===== src/rtl/smpl_deci_pk.sv =====
// Sample decimator with plain / peak-max / peak-min window reduction.
// Each window of num+1 samples yields one registered output; div2 emits every second window.
module smpl_deci_pk #(
  parameter int DW = 8,
  parameter int CW = 16
) (
  input  logic          clk,
  input  logic          nrst,
  input  logic          en,
  input  logic [CW-1:0] num,
  input  logic [1:0]    mode,
  input  logic          div2,
  input  logic [DW-1:0] din,
  output logic [DW-1:0] dout,
  output logic          dvalid,
  output logic          out2
);

  logic [CW-1:0] cnt_q, cnt_d;
  logic [CW-1:0] num_cap_q, num_cap_d;
  logic [1:0]    mode_cap_q, mode_cap_d;
  logic [DW-1:0] acc_q, acc_d;
  logic          ph_q, ph_d;
  logic [DW-1:0] dout_q, dout_d;
  logic          dvalid_q, dvalid_d;
  logic          out2_q, out2_d;

  logic          first;
  logic          last;
  logic [CW-1:0] win_num;
  logic [1:0]    win_mode;
  logic [DW-1:0] acc_upd;
  logic [DW-1:0] acc_nxt;

  always_comb begin
    // At cnt=0 the live num/mode are the ones being captured, so they govern this cycle too.
    first    = (cnt_q == '0);
    win_num  = first ? num  : num_cap_q;
    win_mode = first ? mode : mode_cap_q;

    case (win_mode)
      2'b01:   acc_upd = (din > acc_q) ? din : acc_q;
      2'b10:   acc_upd = (din < acc_q) ? din : acc_q;
      default: acc_upd = din;
    endcase
    acc_nxt = first ? din : acc_upd;
    // Comparing against captured num avoids needing a CW+1 bit window length.
    last    = (cnt_q == win_num);

    cnt_d      = cnt_q;
    num_cap_d  = num_cap_q;
    mode_cap_d = mode_cap_q;
    acc_d      = acc_q;
    ph_d       = ph_q;
    dout_d     = dout_q;
    dvalid_d   = 1'b0;
    out2_d     = 1'b0;

    if (!en) begin
      cnt_d = '0;
      acc_d = '0;
      ph_d  = 1'b0;
    end else begin
      num_cap_d  = win_num;
      mode_cap_d = win_mode;
      acc_d      = acc_nxt;
      cnt_d      = last ? '0 : cnt_q + 1'b1;
      if (last) begin
        dout_d   = acc_nxt;
        out2_d   = 1'b1;
        dvalid_d = ~div2 | ph_q;
        ph_d     = ~ph_q;
      end
    end
  end

  always_ff @(posedge clk or negedge nrst) begin
    if (!nrst) begin
      cnt_q      <= '0;
      num_cap_q  <= '0;
      mode_cap_q <= 2'b00;
      acc_q      <= '0;
      ph_q       <= 1'b0;
      dout_q     <= '0;
      dvalid_q   <= 1'b0;
      out2_q     <= 1'b0;
    end else begin
      cnt_q      <= cnt_d;
      num_cap_q  <= num_cap_d;
      mode_cap_q <= mode_cap_d;
      acc_q      <= acc_d;
      ph_q       <= ph_d;
      dout_q     <= dout_d;
      dvalid_q   <= dvalid_d;
      out2_q     <= out2_d;
    end
  end

  assign dout   = dout_q;
  assign dvalid = dvalid_q;
  assign out2   = out2_q;

endmodule


===== config.mk =====
export PLATFORM = asap7
export DESIGN_NAME = smpl_deci_pk
export DESIGN_NICKNAME = d
export VERILOG_FILES = /design/src/rtl/smpl_deci_pk.sv
export SDC_FILE = /design/constraint.sdc
export NUM_CORES = 1
export LEC_CHECK = 0
export ABC_AREA = 1
export BUFFER_PORTS_ARGS = -buffer_cell BUFx4_ASAP7_75t_R
export CELL_PAD_IN_SITES_DETAIL_PLACEMENT = 0
export CELL_PAD_IN_SITES_GLOBAL_PLACEMENT = 1
export CORE_MARGIN = 0.5
export CORE_UTILIZATION = 36
export CORNER = BC
export DETAILED_ROUTE_END_ITERATION = 10
export PLACE_DENSITY_LB_ADDON = 0.25
export SYNTH_ARGS = -nofsm -noshare
export SYNTH_HDL_FRONTEND = slang
export SYNTH_SLANG_ARGS = --single-unit

===== constraint.sdc =====
# times in ps, capacitances in fF
create_clock -name clk -period 360 [get_ports clk]
set_clock_uncertainty 20 [all_clocks]
set_input_delay 72 -clock clk [delete_from_list [all_inputs] [get_ports clk]]
set_output_delay 72 -clock clk [all_outputs]
set_load 5 [all_outputs]

===== asap7_excerpts/config.mk =====
# From asap7/config.mk (excerpt)
# The design's config.mk overrides what is set with ?=.
export DONT_USE_CELLS          = *x1p*_ASAP7* *xp*_ASAP7*
export DONT_USE_CELLS          += SDF* ICG*
export MIN_ROUTING_LAYER       ?= M2
export MIN_CLK_ROUTING_LAYER   ?= M4
export MAX_ROUTING_LAYER       ?= M7

===== asap7_excerpts/tech.lef =====
# From asap7/lef/asap7_tech_1x_201209.lef (excerpt)
LAYER M2
  TYPE ROUTING ;
  DIRECTION HORIZONTAL ;
  WIDTH 0.018 ;
  PITCH 0.045 0.036 ;
END M2
LAYER M3
  TYPE ROUTING ;
  DIRECTION VERTICAL ;
  PITCH 0.036 ;
  WIDTH 0.018 ;
END M3
LAYER M4
  TYPE ROUTING ;
  DIRECTION HORIZONTAL ;
  PITCH 0.048 ;
  WIDTH 0.024 ;
END M4
LAYER M5
  TYPE ROUTING ;
  DIRECTION VERTICAL ;
  PITCH 0.048 ;
  WIDTH 0.024 ;
END M5
LAYER M6
  TYPE ROUTING ;
  DIRECTION HORIZONTAL ;
  PITCH 0.064 ;
  WIDTH 0.032 ;
END M6
LAYER M7
  TYPE ROUTING ;
  DIRECTION VERTICAL ;
  PITCH 0.064 ;
  WIDTH 0.032 ;
  TYPE ROUTING ;
  DIRECTION VERTICAL ;
END M7
# From asap7/lef/asap7sc7p5t_28_R_1x_220121a.lef (excerpt)
SITE asap7sc7p5t
  CLASS CORE ;
  SIZE 0.054 BY 0.270 ;
END asap7sc7p5t

===== asap7_excerpts/setRC.tcl =====
# From asap7/setRC.tcl (excerpt)
# kohm/um and fF/um, for estimates until the routed wires are extracted.
set_layer_rc -layer M2 -resistance 4.62311E-02 -capacitance 1.84542E-01
set_layer_rc -layer M3 -resistance 3.63251E-02 -capacitance 1.53955E-01
set_layer_rc -layer M4 -resistance 2.03083E-02 -capacitance 1.89434E-01
set_layer_rc -layer M5 -resistance 1.93005E-02 -capacitance 1.71593E-01
set_layer_rc -layer M6 -resistance 1.18619E-02 -capacitance 1.76146E-01
set_layer_rc -layer M7 -resistance 1.25311E-02 -capacitance 1.47030E-01
set_wire_rc -signal -resistance 3.23151E-02 -capacitance 1.73323E-01
set_wire_rc -clock -resistance 5.13971E-02 -capacitance 1.44549E-01

===== asap7_excerpts/cells.lib =====
/* Excerpt of the cell library that the flow read, with its values unchanged. Cells: for some kinds
   of gate, the type with the most instances after synthesis (run 1). Some cells of the worst setup
   path after layout (run 1) are included. Delay tables are given for some arcs of that path, cut to
   the rows and columns near its slews and loads. The other tables are samples, cut to their first
   index points. All files have the units and conditions of the first. Other cells, attributes and
   tables are omitted. */
/* asap7/lib/NLDM/asap7sc7p5t_INVBUF_RVT_FF_nldm_220122.lib.gz */
library (asap7sc7p5t_INVBUF_RVT_FF_nldm_211120) {
  delay_model : table_lookup;
  capacitive_load_unit (1,ff);
  leakage_power_unit : "1pW";
  time_unit : "1ps";
  voltage_unit : "1V";
  nom_temperature : 0;
  nom_voltage : 0.77;
  operating_conditions (PVT_0P77V_0C) {
    process : 1;
    temperature : 0;
    voltage : 0.77;
  }
  lu_table_template (delay_template_7x7_x1) {
    variable_1 : input_net_transition;
    variable_2 : total_output_net_capacitance;
  }
  cell (BUFx3_ASAP7_75t_R) {
    area : 0.08748;
    pin (Y) {
      direction : output;
      function : "A";
      timing () {
        related_pin : "A";
        timing_sense : positive_unate;
        timing_type : combinational;
        cell_fall (delay_template_7x7_x1) {
          index_1 ("20, 40");
          index_2 ("11.52, 23.04, 46.08");
          values ( \
            "26.0084, 35.091, 52.977", \
            "30.9357, 40.0614, 57.9568" \
          );
        }
      }
    }
    pin (A) {
      direction : input;
      capacitance : 0.693513;
      rise_capacitance : 0.693366;
      fall_capacitance : 0.693513;
    }
  }
  cell (INVx1_ASAP7_75t_R) {
    area : 0.04374;
    leakage_power () {
      value : 32.6162;
    }
    pin (Y) {
      direction : output;
      function : "!A";
    }
    pin (A) {
      direction : input;
      capacitance : 0.683716;
      rise_capacitance : 0.683678;
      fall_capacitance : 0.683716;
    }
  }
}
/* asap7/lib/NLDM/asap7sc7p5t_OA_RVT_FF_nldm_211120.lib.gz */
library (asap7sc7p5t_OA_RVT_FF_nldm_211120) {
  lu_table_template (delay_template_7x7_x1) {
    variable_1 : input_net_transition;
    variable_2 : total_output_net_capacitance;
  }
  power_lut_template (power_template_7x7_x1) {
    variable_1 : input_transition_time;
    variable_2 : total_output_net_capacitance;
  }
  cell (OAI21x1_ASAP7_75t_R) {
    area : 0.11664;
    leakage_power () {
      value : 91.5746;
    }
    pin (Y) {
      direction : output;
      function : "(!A1 * !A2) + (!B)";
      timing () {
        related_pin : "A2";
        timing_sense : negative_unate;
        timing_type : combinational;
        cell_fall (delay_template_7x7_x1) {
          index_1 ("10, 20, 40, 80, 160");
          index_2 ("0.72, 1.44, 2.88, 5.76");
          values ( \
            "7.03989, 8.62288, 11.5487, 17.3292", \
            "8.36556, 10.1542, 13.3661, 19.3591", \
            "10.1684, 12.3779, 16.1787, 22.8269", \
            "12.2802, 15.118, 19.957, 28.0669", \
            "14.4928, 18.3007, 24.6923, 35.2034" \
          );
        }
      }
      internal_power () {
        related_pin : "B";
        when : "(!A1 * A2)";
        rise_power (power_template_7x7_x1) {
          index_1 ("5, 10");
          index_2 ("0.72, 1.44, 2.88");
          values ( \
            "0.448331, 0.457, 0.469057", \
            "0.437945, 0.443176, 0.454229" \
          );
        }
      }
    }
    pin (A1) {
      direction : input;
      capacitance : 1.23921;
      rise_capacitance : 1.23921;
      fall_capacitance : 1.22492;
    }
    pin (A2) {
      direction : input;
      capacitance : 1.07892;
      rise_capacitance : 1.07761;
      fall_capacitance : 1.07892;
    }
    pin (B) {
      direction : input;
      capacitance : 1.37889;
      rise_capacitance : 1.37827;
      fall_capacitance : 1.37889;
    }
  }
}
/* asap7/lib/NLDM/asap7sc7p5t_SIMPLE_RVT_FF_nldm_211120.lib.gz */
library (asap7sc7p5t_SIMPLE_RVT_FF_nldm_250407) {
  lu_table_template (delay_template_7x7) {
    variable_1 : input_net_transition;
    variable_2 : total_output_net_capacitance;
  }
  cell (NAND2x1_ASAP7_75t_R) {
    area : 0.08748;
    cell_leakage_power : 73.0228;
    leakage_power () {
      value : 73.0228;
    }
    pin (Y) {
      direction : output;
      function : "(!A) + (!B)";
    }
    pin (A) {
      direction : input;
      capacitance : 1.07898;
      rise_capacitance : 1.07898;
      fall_capacitance : 1.04531;
    }
    pin (B) {
      direction : input;
      capacitance : 1.08055;
      rise_capacitance : 1.07894;
      fall_capacitance : 1.08055;
    }
  }
  cell (NAND2x2_ASAP7_75t_R) {
    area : 0.1458;
    pin (Y) {
      direction : output;
      function : "(!A) + (!B)";
      timing () {
        related_pin : "B";
        timing_sense : negative_unate;
        timing_type : combinational;
        cell_rise (delay_template_7x7) {
          index_1 ("5, 10, 20, 40, 80");
          index_2 ("1.44, 2.88, 5.76, 11.52");
          values ( \
            "6.34255, 8.44249, 12.4331, 20.1678", \
            "7.92297, 10.0419, 14.0515, 21.8378", \
            "10.1703, 12.9648, 17.418, 25.23", \
            "13.4707, 17.103, 22.9483, 32.1045", \
            "18.4065, 23.1983, 30.8732, 42.9056" \
          );
        }
      }
    }
    pin (A) {
      direction : input;
      capacitance : 2.09909;
      rise_capacitance : 2.09909;
      fall_capacitance : 2.03619;
    }
    pin (B) {
      direction : input;
      capacitance : 2.22176;
      rise_capacitance : 2.21795;
      fall_capacitance : 2.22176;
    }
  }
  cell (NOR2x1_ASAP7_75t_R) {
    area : 0.08748;
    cell_leakage_power : 45.8729;
    leakage_power () {
      value : 45.8729;
    }
    pin (Y) {
      direction : output;
      function : "(!A * !B)";
      timing () {
        related_pin : "A";
        timing_sense : negative_unate;
        timing_type : combinational;
        cell_fall (delay_template_7x7) {
          index_1 ("10, 20, 40");
          index_2 ("1.44, 2.88, 5.76");
          values ( \
            "10.2766, 13.7406, 20.5226", \
            "13.0528, 16.8839, 23.7075", \
            "16.8677, 21.8466, 29.9675" \
          );
        }
      }
    }
    pin (A) {
      direction : input;
      capacitance : 1.08944;
      rise_capacitance : 1.05275;
      fall_capacitance : 1.08944;
    }
    pin (B) {
      direction : input;
      capacitance : 1.10419;
      rise_capacitance : 1.10419;
      fall_capacitance : 1.10223;
    }
  }
}
/* asap7/lib/NLDM/asap7sc7p5t_SEQ_RVT_FF_nldm_220123.lib */
library (asap7sc7p5t_SEQ_RVT_FF_nldm_220123) {
  lu_table_template (delay_template_7x7) {
    variable_1 : input_net_transition;
    variable_2 : total_output_net_capacitance;
  }
  power_lut_template (passive_power_template_7x1) {
    variable_1 : input_transition_time;
  }
  cell (DFFASRHQNx1_ASAP7_75t_R) {
    area : 0.37908;
    leakage_power () {
      value : 190.671;
    }
    pin (QN) {
      direction : output;
      function : "IQN";
      timing () {
        related_pin : "CLK";
        timing_sense : non_unate;
        timing_type : rising_edge;
        cell_fall (delay_template_7x7) {
          index_1 ("10, 20, 40");
          index_2 ("2.88, 5.76, 11.52");
          values ( \
            "48.2945, 57.9249, 73.4601", \
            "51.0991, 60.73, 76.2625", \
            "55.2367, 64.8754, 80.4174" \
          );
        }
      }
    }
    pin (CLK) {
      direction : input;
      capacitance : 0.503152;
      rise_capacitance : 0.503152;
      fall_capacitance : 0.502958;
      internal_power () {
        when : "(!D * !RESETN * !SETN * !QN)";
        rise_power (passive_power_template_7x1) {
          index_1 ("5, 10");
          values ( \
            "0.3345, 0.32966" \
          );
        }
      }
    }
    pin (D) {
      direction : input;
      capacitance : 0.623429;
      rise_capacitance : 0.623429;
      fall_capacitance : 0.620511;
    }
    pin (RESETN) {
      direction : input;
      capacitance : 0.802909;
      rise_capacitance : 0.802909;
      fall_capacitance : 0.800303;
    }
    pin (SETN) {
      direction : input;
      capacitance : 1.16446;
      rise_capacitance : 1.16211;
      fall_capacitance : 1.16446;
    }
    ff (IQN,IQNN) {
      clear : "!SETN";
      clocked_on : "CLK";
      next_state : "!D";
      preset : "!RESETN";
    }
  }
}

# The excerpt's cells in the synthesized netlist (run 1)
# synth_cell_usage
lib_cell,n,area_um2
NAND2x1,97,8.486
INVx1,89,3.893
OAI21x1,79,9.215
DFFASRHQNx1,53,20.091
NOR2x1,46,4.024
BUFx3,16,1.400
NAND2x2,13,1.895
types not in the excerpt (21),215,27.294
all cells,608,76.297

# Slew, load and delay along the final worst setup path (run 1)
# With extracted wires. A load is pins plus wire; the timer also models wire resistance, so a delay can differ from the table's value at that load.
# layout_path_start
path_kind,reg-to-reg
launch_clock_arrival_ps,45.9
# layout_path_arcs
lib_cell,pins,edges,input_wire_delay_ps,in_slew_ps,load_cap_fF,arc_delay_ps
DFFASRHQNx1,CLK -> QN,rise -> fall,0.0,23.7,6.50,63.3
NAND2x2,B -> Y,fall -> rise,0.4,45.4,2.51,16.9
NOR2x1,A -> Y,rise -> fall,0.2,19.1,2.29,15.0
NAND2x2,B -> Y,fall -> rise,0.2,17.8,7.46,18.7
BUFx3,A -> Y,rise -> rise,0.6,29.0,19.81,32.6
OAI21x1,A2 -> Y,rise -> fall,5.0,48.2,2.88,16.9
NAND3x1,C -> Y,fall -> rise,0.2,24.4,2.39,22.0
NAND2x1,B -> Y,rise -> fall,0.1,26.2,1.15,9.5
NAND2x1,B -> Y,fall -> rise,0.1,12.3,1.12,9.6
NOR2x1,A -> Y,rise -> fall,0.1,12.5,1.51,11.1
NAND2x1,B -> Y,fall -> rise,0.2,12.8,3.50,16.4
OAI21x1,A2 -> Y,rise -> fall,0.3,26.5,3.05,14.6
BUFx3,A -> Y,fall -> fall,0.2,33.2,19.70,34.2
NOR3x2,A -> Y,fall -> rise,3.0,40.0,0.90,10.8
# layout_path_end
arrival_ps,348.1
required_ps,373.4
setup_slack_ps,25.3

==> flow_metrics.tcl, run 1 <==
set metrics [dict create \
    synth_comb_area_leader "simple AND/OR/NAND/NOR gates" \
    ctsResizeCount 0 \
    post-route-drc-count 0 \
    routed_wl_um 1480 \
    io_pins 40 \
    start_util_pct 36.8 \
    chipWidth_um 15.6 \
    synth.avg_cell_area_um2 0.125 \
    ir_worst_vdd_v 0.00221 \
    cp_max_fo 15 \
    setup_viol_count_final 0 \
    worst_pin_slew_ps 127 \
    cts_setup_buffers 0 \
    final_nets 728 \
    cp_top_family "simple AND/OR/NAND/NOR gates" \
    final_layout_size_suffix_gt1_share_pct 24.5 \
    cts_hold_buf 0 \
    end_kind "flop" \
    port_buffers 39 \
    vias_per_cell 6.23 \
    synth_fa_ha_area_share_pct 0 \
    p_per_area_nw_per_um2 7840 \
    gp_congestion 0.556 \
    worst-setup-path-type "flop to flop" \
    ant_nets 0 \
    synth-compound-area-share_pct 23.6 \
    firstDrtPassIters 4 \
    crit_slowest_cell "DFFASRHQNx1" \
    slew_violations 0 \
    htree_levels 2 \
    worstPathCellList "NAND2x2, NOR2x1, NAND2x2, BUFx3, OAI21x1, NAND3x1, NAND2x1, NAND2x1, NOR2x1, NAND2x1, OAI21x1, BUFx3, NOR3x2" \
    period_needed_ps 335 \
    grtUsageTotal_pct 7.77 \
    worstPathRequired_ps 373 \
    grt_pass1_wl_um 2400 \
    drt_iter0_drc 37 \
    path_buf_inv 2 \
    finalCritPeriodShare_pct 93.0 \
    cp.arrival_ps 348 \
    cts_tree "done" \
    yosysSeqAreaShare_pct 26.3 \
    synth_xor_area_share_pct 2.31 \
    crit_top_cell "NAND2x1" \
    syn-cell-area_um2 76.3 \
    cts_buffer_depth 2 \
    fin_util_pct 41.3 \
    syn2layout_area_growth_pct 12.1 \
    via_count 5019 \
    grt_start_max_net_pins 54 \
    slew_headroom_pct 60.3 \
    slowest_delay_ps 63 \
    yosysWarnings 1 \
    cap_violations 0 \
    die_y_um 15.6 \
    routedWlPerCell_um 1.84 \
    p_leak_nw 45.5 \
    final.setup.tns_ps 0 \
    max_freq_mhz 2990 \
    syn_inst 608 \
    yosys.area_share.simple_pct 37.2 \
    root_buffer "BUFx4" \
    status "complete, no violations" \
    rsz0062_at_grt "no" \
    antennaDiodeCount 0 \
    grt_overflow 0 \
    core_um2 207 \
    clk_pin_slew_ps 24 \
    clock-sinks 53 \
    ys_seq_elements 53 \
    finalHoldViolCount 0 \
    yosysUniqueCellTypes 28 \
    place_hpwl_um 1170 \
    hold_class "input port to flop" \
    core.rowCount 53 \
    cts_buffers 5 \
    die_area_um2 242 \
    grt_pass1_vias 4953 \
    insertion_delay_ps 46 \
    start_kind "flop" \
]
## cells by family (layout without fill, tap and decap cells)
kind of cell,count (synthesis),after routing
buf+inv,130,169
flops,53,53
xor+xnor,11,11
simple gates,253,253
other cells,1,53
compound gates,160,160
## per-layer routing
| metal | up-vias | GRT usage (%) | wire length (µm) |
|---|---|---|---|
| M4 | 27 | 1.46 | 70 |
| M3 | 145 | 17.2 | 789 |
| M6 | 0 | 0 | 0 |
| M5 | 0 | 1.44 | 26 |
| M7 | - | 0 | 0 |
| M2 | 2808 | 17.4 | 592 |
| M1 | 2039 | - | - |
## per-stage QoR
stage | hold slack [ps] | cell area (µm²) | power [W] | setup WS, ps | cells
after floorplan | 20.4 | 78.6 | 0.000494 | 62.0 | 660
after global placement | 22.7 | 84.6 | 0.000534 | 30.1 | 797
after detailed placement | 23.0 | 84.6 | 0.000537 | 26.9 | 797
after CTS | 11.2 | 85.5 | 0.000674 | 26.3 | 805
after global routing | 9.94 | 85.5 | 0.000698 | 12.1 | 805
final | 12.6 | 85.5 | 0.000670 | 25.3 | 805
## cells in the mapped netlist
master	count	share of area (%)
NAND2x1	97	11
INVx1	89	5.1
OAI21x1	79	12
DFFASRHQNx1	53	26
NOR2x1	46	5.3
AOI21x1	34	5.2
NOR3x1	30	6.3
AND2x2	22	2.5
OA21x2	22	2.9
AO21x1	18	2.1
BUFx3	16	1.8
NAND3x1	16	3.4
NOR2x2	15	2.9
BUFx2	14	1.3
NAND2x2	13	2.5
XOR2x2	7	1.5
AND3x1	6	0.69
AOI22x1	6	1.1
NOR3x2	6	2.3
BUFx4f	4	0.61
BUFx6f	4	0.76
XNOR2x2	4	0.84
BUFx12f	2	0.69
AND2x4	1	0.19
INVx4	1	0.11
OA22x2	1	0.19
OR3x1	1	0.11
TIEHIx1	1	0.057
## where the power goes
part           internal (W)  switching (W)  total [W]  leakage [nW]
Sequential         0.000175      0.0000244   0.000199          5.67
Combinational      0.000123       0.000208   0.000332          39.0
Clock             0.0000573      0.0000819   0.000139         0.772
Total              0.000356       0.000315   0.000670          45.5
## sequential cells by signal (all words and copies together) (netlist names)
name        cells
num_cap_q      16
ph_q            1
acc_q           8
mode_cap_q      2
dvalid          1
cnt_q          16
dout            8
out2            1
## area by class of cell
type                            count  area [µm²]
Clock buffer                        6       0.744
Clock inverter                      2       0.204
Fill cell                        1086         122
Inverter                           90        3.98
Multi-Input combinational cell    424        48.2
Sequential cell                    53        20.1
Tap cell                          106        3.09
Tie cell                           53        2.32
Timing Repair Buffer               71        6.90
## placed cells by master, fill, tap and decap left out, types with 4 or more instances in the layout
master | netlist | routed
OAI21x1 | 79 | 79
DFFASRHQNx1 | 53 | 53
OA21x2 | 22 | 22
AO21x1 | 18 | 18
NOR3x1 | 30 | 30
NOR2x1 | 46 | 46
NAND2x1 | 97 | 97
NOR3x2 | 6 | 6
BUFx4 | 0 | 44
AND3x1 | 6 | 6
NOR2x2 | 15 | 15
AOI21x1 | 34 | 34
TIEHIx1 | 1 | 53
XNOR2x2 | 4 | 4
AND2x2 | 22 | 22
AOI22x1 | 6 | 6
NAND2x2 | 13 | 13
NAND3x1 | 16 | 16
XOR2x2 | 7 | 7
BUFx3 | 16 | 30
INVx1 | 89 | 89
## worst paths after layout
path                            slack [ps]  depth (start not counted)             to         start
worst max register to register          25                         13       cnt_q[5]      cnt_q[2]
worst min register to register          24                          1   num_cap_q[6]  num_cap_q[6]
worst max-delay path                    25                         13       cnt_q[5]      cnt_q[2]
min in group asynchronous               17                          1         dvalid          nrst
worst min-delay path                    13                          2         dvalid          div2
max in group asynchronous              268                          1  num_cap_q[14]          nrst
No activity file was read; power rests on OpenSTA's default activity.
==> run 2: changes to the inputs <==
- RECOVER_POWER: not set -> 50
- clock period: 360 -> 300 ps (I/O delays scaled with it)
==> run 2 against run 1 <==
Against the previous run:
- clock power rose by 10%
- maximum frequency up 12%
- via count rose by 4.9%
- cell area grew 7.6%
- first-iteration DRC count increased by 110%
- final cell count rose by 4.8%
- core utilization rose by 3.1 points
- worst setup slack got worse by 24 ps
- die area unchanged
- combinational power increased by 34%
- wire length increased by 5.9%
- register-to-register slack lost 24 ps
- largest cell class unchanged
- largest power group unchanged
- highest routed layer unchanged
==> flow_metrics.tcl, run 2 (synthesis gave the netlist of run 1 again) <==
set metrics [dict create \
    drt_iter0_drc 79 \
    syn2layout_area_growth_pct 20.6 \
    final_nets 767 \
    io_pins 40 \
    finalCritPeriodShare_pct 99.7 \
    die_y_um 15.6 \
    core.rowCount 53 \
    final.setup.tns_ps 0 \
    p_leak_nw 52.5 \
    hold_class "input port to flop" \
    start_util_pct 36.8 \
    routedWlPerCell_um 1.85 \
    core_um2 207 \
    firstDrtPassIters 2 \
    grt_overflow 0 \
    start_kind "flop" \
    final_layout_size_suffix_gt1_share_pct 31.2 \
    clk_pin_slew_ps 25 \
    cts_buffers 5 \
    post_dp_cell_area_um2 86.6 \
    grt_pass1_wl_um 2510 \
    rsz0062_at_grt "yes" \
    dpl_worst_slack_ps 2.63 \
    slew_violations 0 \
    worst_pin_slew_ps 191 \
    post-route-drc-count 0 \
    use_m3_pct 17.4 \
    endpoint "cnt_q[9]" \
    worstPathRequired_ps 314 \
    clock-sinks 53 \
    grt_use_m2_pct 18.8 \
    grt_start_max_net_pins 54 \
    antennaDiodeCount 0 \
    setup_viol_count_final 0 \
    period_needed_ps 299 \
    cts_buffer_depth 2 \
    vias_per_cell 6.24 \
    grtUsageTotal_pct 8.12 \
    grt_pass1_vias 5086 \
    htree_levels 2 \
    status "complete, no violations" \
    cp-startpoint "cnt_q[8]" \
    layout_commonest_cell "NAND2x1" \
    grt_most_used_layer "M2" \
    place_hpwl_um 1200 \
    routed_wl_um 1570 \
    p_per_area_nw_per_um2 9080 \
    end_kind "flop" \
    slew_headroom_pct 40.2 \
    worst_slack_ps 0.910 \
    reg2reg_to "cnt_q[9]" \
    stdcell_area_um2 92.0 \
    chipWidth_um 15.6 \
    final.fill_count 1056 \
    mostFrequentLayoutCells "NAND2x1 (93), INVx1 (89), OAI21x1 (79), BUFx3 (55)" \
    cap_violations 0 \
    reg.largest.list "cnt_q (16), num_cap_q (16)" \
    cp_max_fo 8 \
    grt_use_m4_pct 1.47 \
    via_count 5264 \
    r2r_setup_slack_ps 0.9 \
    gp_congestion 0.528 \
    cp.arrival_ps 314 \
    die_area_um2 242 \
    total_power_w 0.000835 \
    port_buffers 39 \
    insertion_delay_ps 48 \
    max_freq_mhz 3340 \
    ant_nets 0 \
    ir_worst_vdd_v 0.00335 \
    r2r.worst_path.cells 14 \
    finalHoldViolCount 0 \
    root_buffer "BUFx4" \
    reg2reg_from "cnt_q[8]" \
    cts_tree "done" \
    worst-setup-path-type "flop to flop" \
]
[run 2: changes by cell type in the layout (fill, tap and decap cells not counted), sizes merged]
cell and change:
BUF +38, CKINVDC +1
[run 2: layer usage]
metal | up-vias | routed length [µm]
M1 | 2110 | -
M2 | 2952 | 633
M3 | 178 | 823
M4 | 24 | 87
M5 | 0 | 21
M6 | 0 | 0
M7 | - | 0
[run 2: critical path, cell delays in order (launching register included)]
cell and delay, ps:
DFFASRHQNx1 48, BUFx3 18, NAND2x1 10, NOR2x1 11, NAND2x1 15, BUFx10 23
NOR3x2 14, OAI21x1 14, NAND2x1 9, NAND2x1 11, NOR2x1 11, NAND2x1 19
OAI21x1 14, BUFx6f 26, NOR3x2 10
[run 2: where the power goes]
part	internal (W)	total [W]	switching, W	leakage (nW)
registers	0.000210	0.000238	0.0000281	5.67
logic	0.000177	0.000444	0.000266	46.2
clock network	0.0000490	0.000153	0.000104	0.621
total	0.000436	0.000835	0.000399	52.5
[run 2: worst min-delay path by stage]
| stage | startpoint | endpoint | slack (ps) | depth (start not counted) |
|---|---|---|---|---|
| final | div2 | dvalid | 10 | 3 |
| after global routing | div2 | dvalid | 8 | 3 |
| after CTS | nrst | num_cap_q[2] | 9 | 1 |
| after detailed placement | num_cap_q[1] | num_cap_q[1] | 23 | 1 |
| after global placement | num_cap_q[1] | num_cap_q[1] | 24 | 1 |
| after floorplan | ph_q | dvalid | 20 | 1 |
[run 2: layout make-up]
type | instances | area (µm²) | area share [%]
timing repair buffer | 110 | 11.5 | 12.5
clock buffer | 5 | 0.510 | 0.555
clock inverter | 3 | 0.510 | 0.555
tie | 53 | 2.32 | 2.52
multi-input combinational | 424 | 50.0 | 54.3
sequential | 53 | 20.1 | 21.8
tap | 106 | 3.09 | 3.36
inverter | 90 | 3.98 | 4.33
[run 2: through the flow]
step,instances,utilization [%],hold WS [ps]
2_1_floorplan,660,-,20.4
4_1_cts,826,42.6,9.00
5_1_grt,844,44.4,8.36
6_report,844,44.4,10.4
3_3_place_gp,814,41.8,24.3
3_5_place_dp,814,41.8,23.2
[run 2: repair_timing]
action	4_1_cts	5_1_grt
hold endpoints to repair	1	0
hold buffers	1	0
endpoints found under the setup margin	9	33
setup buffers	3	18
pin swaps	6	37
gates resized for setup	2	26
==> run 3: changes to the inputs <==
- ABC_AREA: 1 -> not set
- CELL_PAD_IN_SITES_DETAIL_PLACEMENT: 0 -> 2
- CELL_PAD_IN_SITES_GLOBAL_PLACEMENT: 1 -> 2
==> run 3 against run 2 <==
Against the previous run:
- the run now ends with setup timing unresolved
- critical endpoint is now ph_q
- worst setup slack lost 3.0 ps
- sequential power grew 3%
- sequential share of layout area grew 12 points
- global-route usage grew 1.0 points
- largest cell class unchanged
- cell area shrank 35%
- non-clock buffer count shrank 32
==> flow_metrics.tcl, run 3 <==
set metrics [dict create \
    syn-cell-area_um2 47.8 \
    final.setup.tns_ps -6.67 \
    finalHoldViolCount 0 \
    ys_seq_elements 53 \
    slew_violations 0 \
    chipWidth_um 12.5 \
    max_freq_mhz 3310 \
    gp_congestion 0.540 \
    synth_ff_type "DFFASRHQNx1" \
    synth.avg_cell_area_um2 0.144 \
    grt_pass1_vias 3490 \
    port_buffers 39 \
    yosysUniqueCellTypes 33 \
    syn_inst 332 \
    place_hpwl_um 841 \
    worst_slack_ps -2.05 \
    grt_overflow 0 \
    ys_async_sr_fraction_pct 100 \
    grtUsageTotal_pct 9.14 \
    post_dp_cell_area_um2 58.2 \
    root_buffer "BUFx4" \
    htree_levels 2 \
    yosysWarnings 1 \
    hold_class "input port to flop" \
    synth_area_leaders "DFFASRHQNx1 (42%), AND3x1 (6.4%), AO21x1 (5.3%), NAND2x1 (4.8%), AND2x2 (4.0%)" \
    end_kind "flop" \
    cap_violations 0 \
    start_util_pct 36.8 \
    clock-sinks 53 \
    die_area_um2 157 \
    io_pins 40 \
    ir_worst_vdd_v 0.00337 \
    rsz0062_at_grt "yes" \
    slew_headroom_pct 42.7 \
    total_power_w 0.000642 \
    synth_top_area_share_pct 42.1 \
    synthTopCellsByCount "DFFASRHQNx1 (53), AND3x1 (35), INVx1 (32)" \
    synth_most_common_cell "DFFASRHQNx1" \
    worst_pin_slew_ps 183 \
    routedWlPerCell_um 2.02 \
    finalCritPeriodShare_pct 101 \
    ant_nets 0 \
    cp.arrival_ps 324 \
    core_um2 130 \
    routed_wl_um 1090 \
    vias_per_cell 6.42 \
    stdcell_area_um2 59.5 \
    final_layout_size_suffix_gt1_share_pct 35.5 \
    firstDrtPassIters 4 \
    final_nets 485 \
    cts_tree "done" \
    grt_pass1_wl_um 1750 \
    holdWs_ps 10.8 \
    p_leak_nw 33.4 \
    setup_viol_count_final 6 \
    drt_iter0_drc 64 \
    cp_max_fo 9 \
    core.rowCount 42 \
    reg.largest.list "cnt_q (16), num_cap_q (16)" \
    insertion_delay_ps 46 \
    final.fill_count 836 \
    status "finished with violations" \
    clk_pin_slew_ps 23 \
    worstPathRequired_ps 322 \
    cts_buffers 5 \
    via_count 3469 \
    cts_buffer_depth 2 \
    violations "setup timing" \
    grt_start_max_net_pins 54 \
    syn2layout_area_growth_pct 24.6 \
    cts_hold_buf 0 \
    post-route-drc-count 0 \
    worst-setup-path-type "flop to flop" \
    yosysTopAreaCell "DFFASRHQNx1" \
    start_kind "flop" \
    dpl_worst_slack_ps -1.94 \
    p_per_area_nw_per_um2 10800 \
    period_needed_ps 302 \
    mostFrequentLayoutCells "DFFASRHQNx1 (53), TIEHIx1 (53), BUFx4 (43), AND3x1 (35), BUFx3 (35)" \
    yosysSeqAreaShare_pct 42.1 \
    die_y_um 12.5 \
    antennaDiodeCount 0 \
]
[run 3: changes by cell type after synthesis, sizes merged, moves of 26 or more]
cell	before	now
AND3	6	35
AOI21	34	4
BUF	40	14
INV	90	32
NAND2	110	26
NOR2	61	17
NOR3	36	8
OAI21	79	10
[run 3: cell type report]
type	count	area, µm²	area share, %
flip-flops and latches	53	20.1	33.7
clock buffers	6	0.744	1.25
repair buffers	78	7.60	12.8
multi-input cells	232	24.8	41.6
well taps	84	2.45	4.11
clock inverters	2	0.146	0.245
inverters	32	1.40	2.35
tie cells	53	2.32	3.89
[run 3: metrics by stage]
step / cells / utilization, %
global placement: 528 / 44.9
global route: 540 / 45.9
finish: 540 / 45.9
CTS: 538 / 45.7
floorplan: 384 / -
detailed placement: 528 / 44.9
[run 3: cells by family (layout without fill, tap and decap cells)]
logic type | count (synthesis) | after routing | share of synthesized area [%]
flip-flops | 53 | 53 | 42.1
AND/OR/NAND/NOR | 147 | 147 | 29.3
other | 1 | 53 | 0.0915
AO/OA/AOI/OAI | 67 | 67 | 16.7
adder cells (fa/ha/maj) | 3 | 3 | 0.824
XOR/XNOR | 15 | 15 | 5.04
buffers and inverters | 46 | 118 | 6.04
[run 3: critical path, cell delays in order, from the launching register on]
cell and delay, ps:
DFFASRHQNx1 47, AND4x1 30, AND4x2 33, BUFx6f 19, NOR3x1 13, OR5x1 33, OR4x2 37, BUFx6f 20
OA211x2 23, AO21x2 18
[run 3: per-layer routing]
layer  vias up  global-route usage, %  wire length (µm)
M7           -                      0                 0
M2        1979                   22.6               461
M3         131                   18.4               541
M5           0                   1.92                20
M1        1330                      -                 -
M4          29                   1.67                69
M6           0                      0                 0
[run 3: final timing paths]
check                           startpoint  slack, ps  cells past startpoint            end
worst max-delay path              cnt_q[5]         -2                      9           ph_q
worst min-delay path               num[11]         11                      2  num_cap_q[11]
worst max register to register    cnt_q[5]         -2                      9           ph_q
worst min register to register        ph_q         29                      1           ph_q
max in group asynchronous             nrst        200                      1       cnt_q[2]
min in group asynchronous             nrst         23                      1           out2
[run 3: power by group]
part           total [W]  leakage (nW)  internal (W)  switching, W
Clock           0.000157         0.707     0.0000665     0.0000900
Combinational   0.000241          27.0      0.000123      0.000119
Sequential      0.000244          5.69      0.000219     0.0000254
Total           0.000642          33.4      0.000408      0.000234
[run 3: timing repair]
item	4_1_cts	5_1_grt
pin swaps	3	15
setup buffers	1	1
resized for setup	3	3
setup endpoints to repair	19	23
cloned	1	1
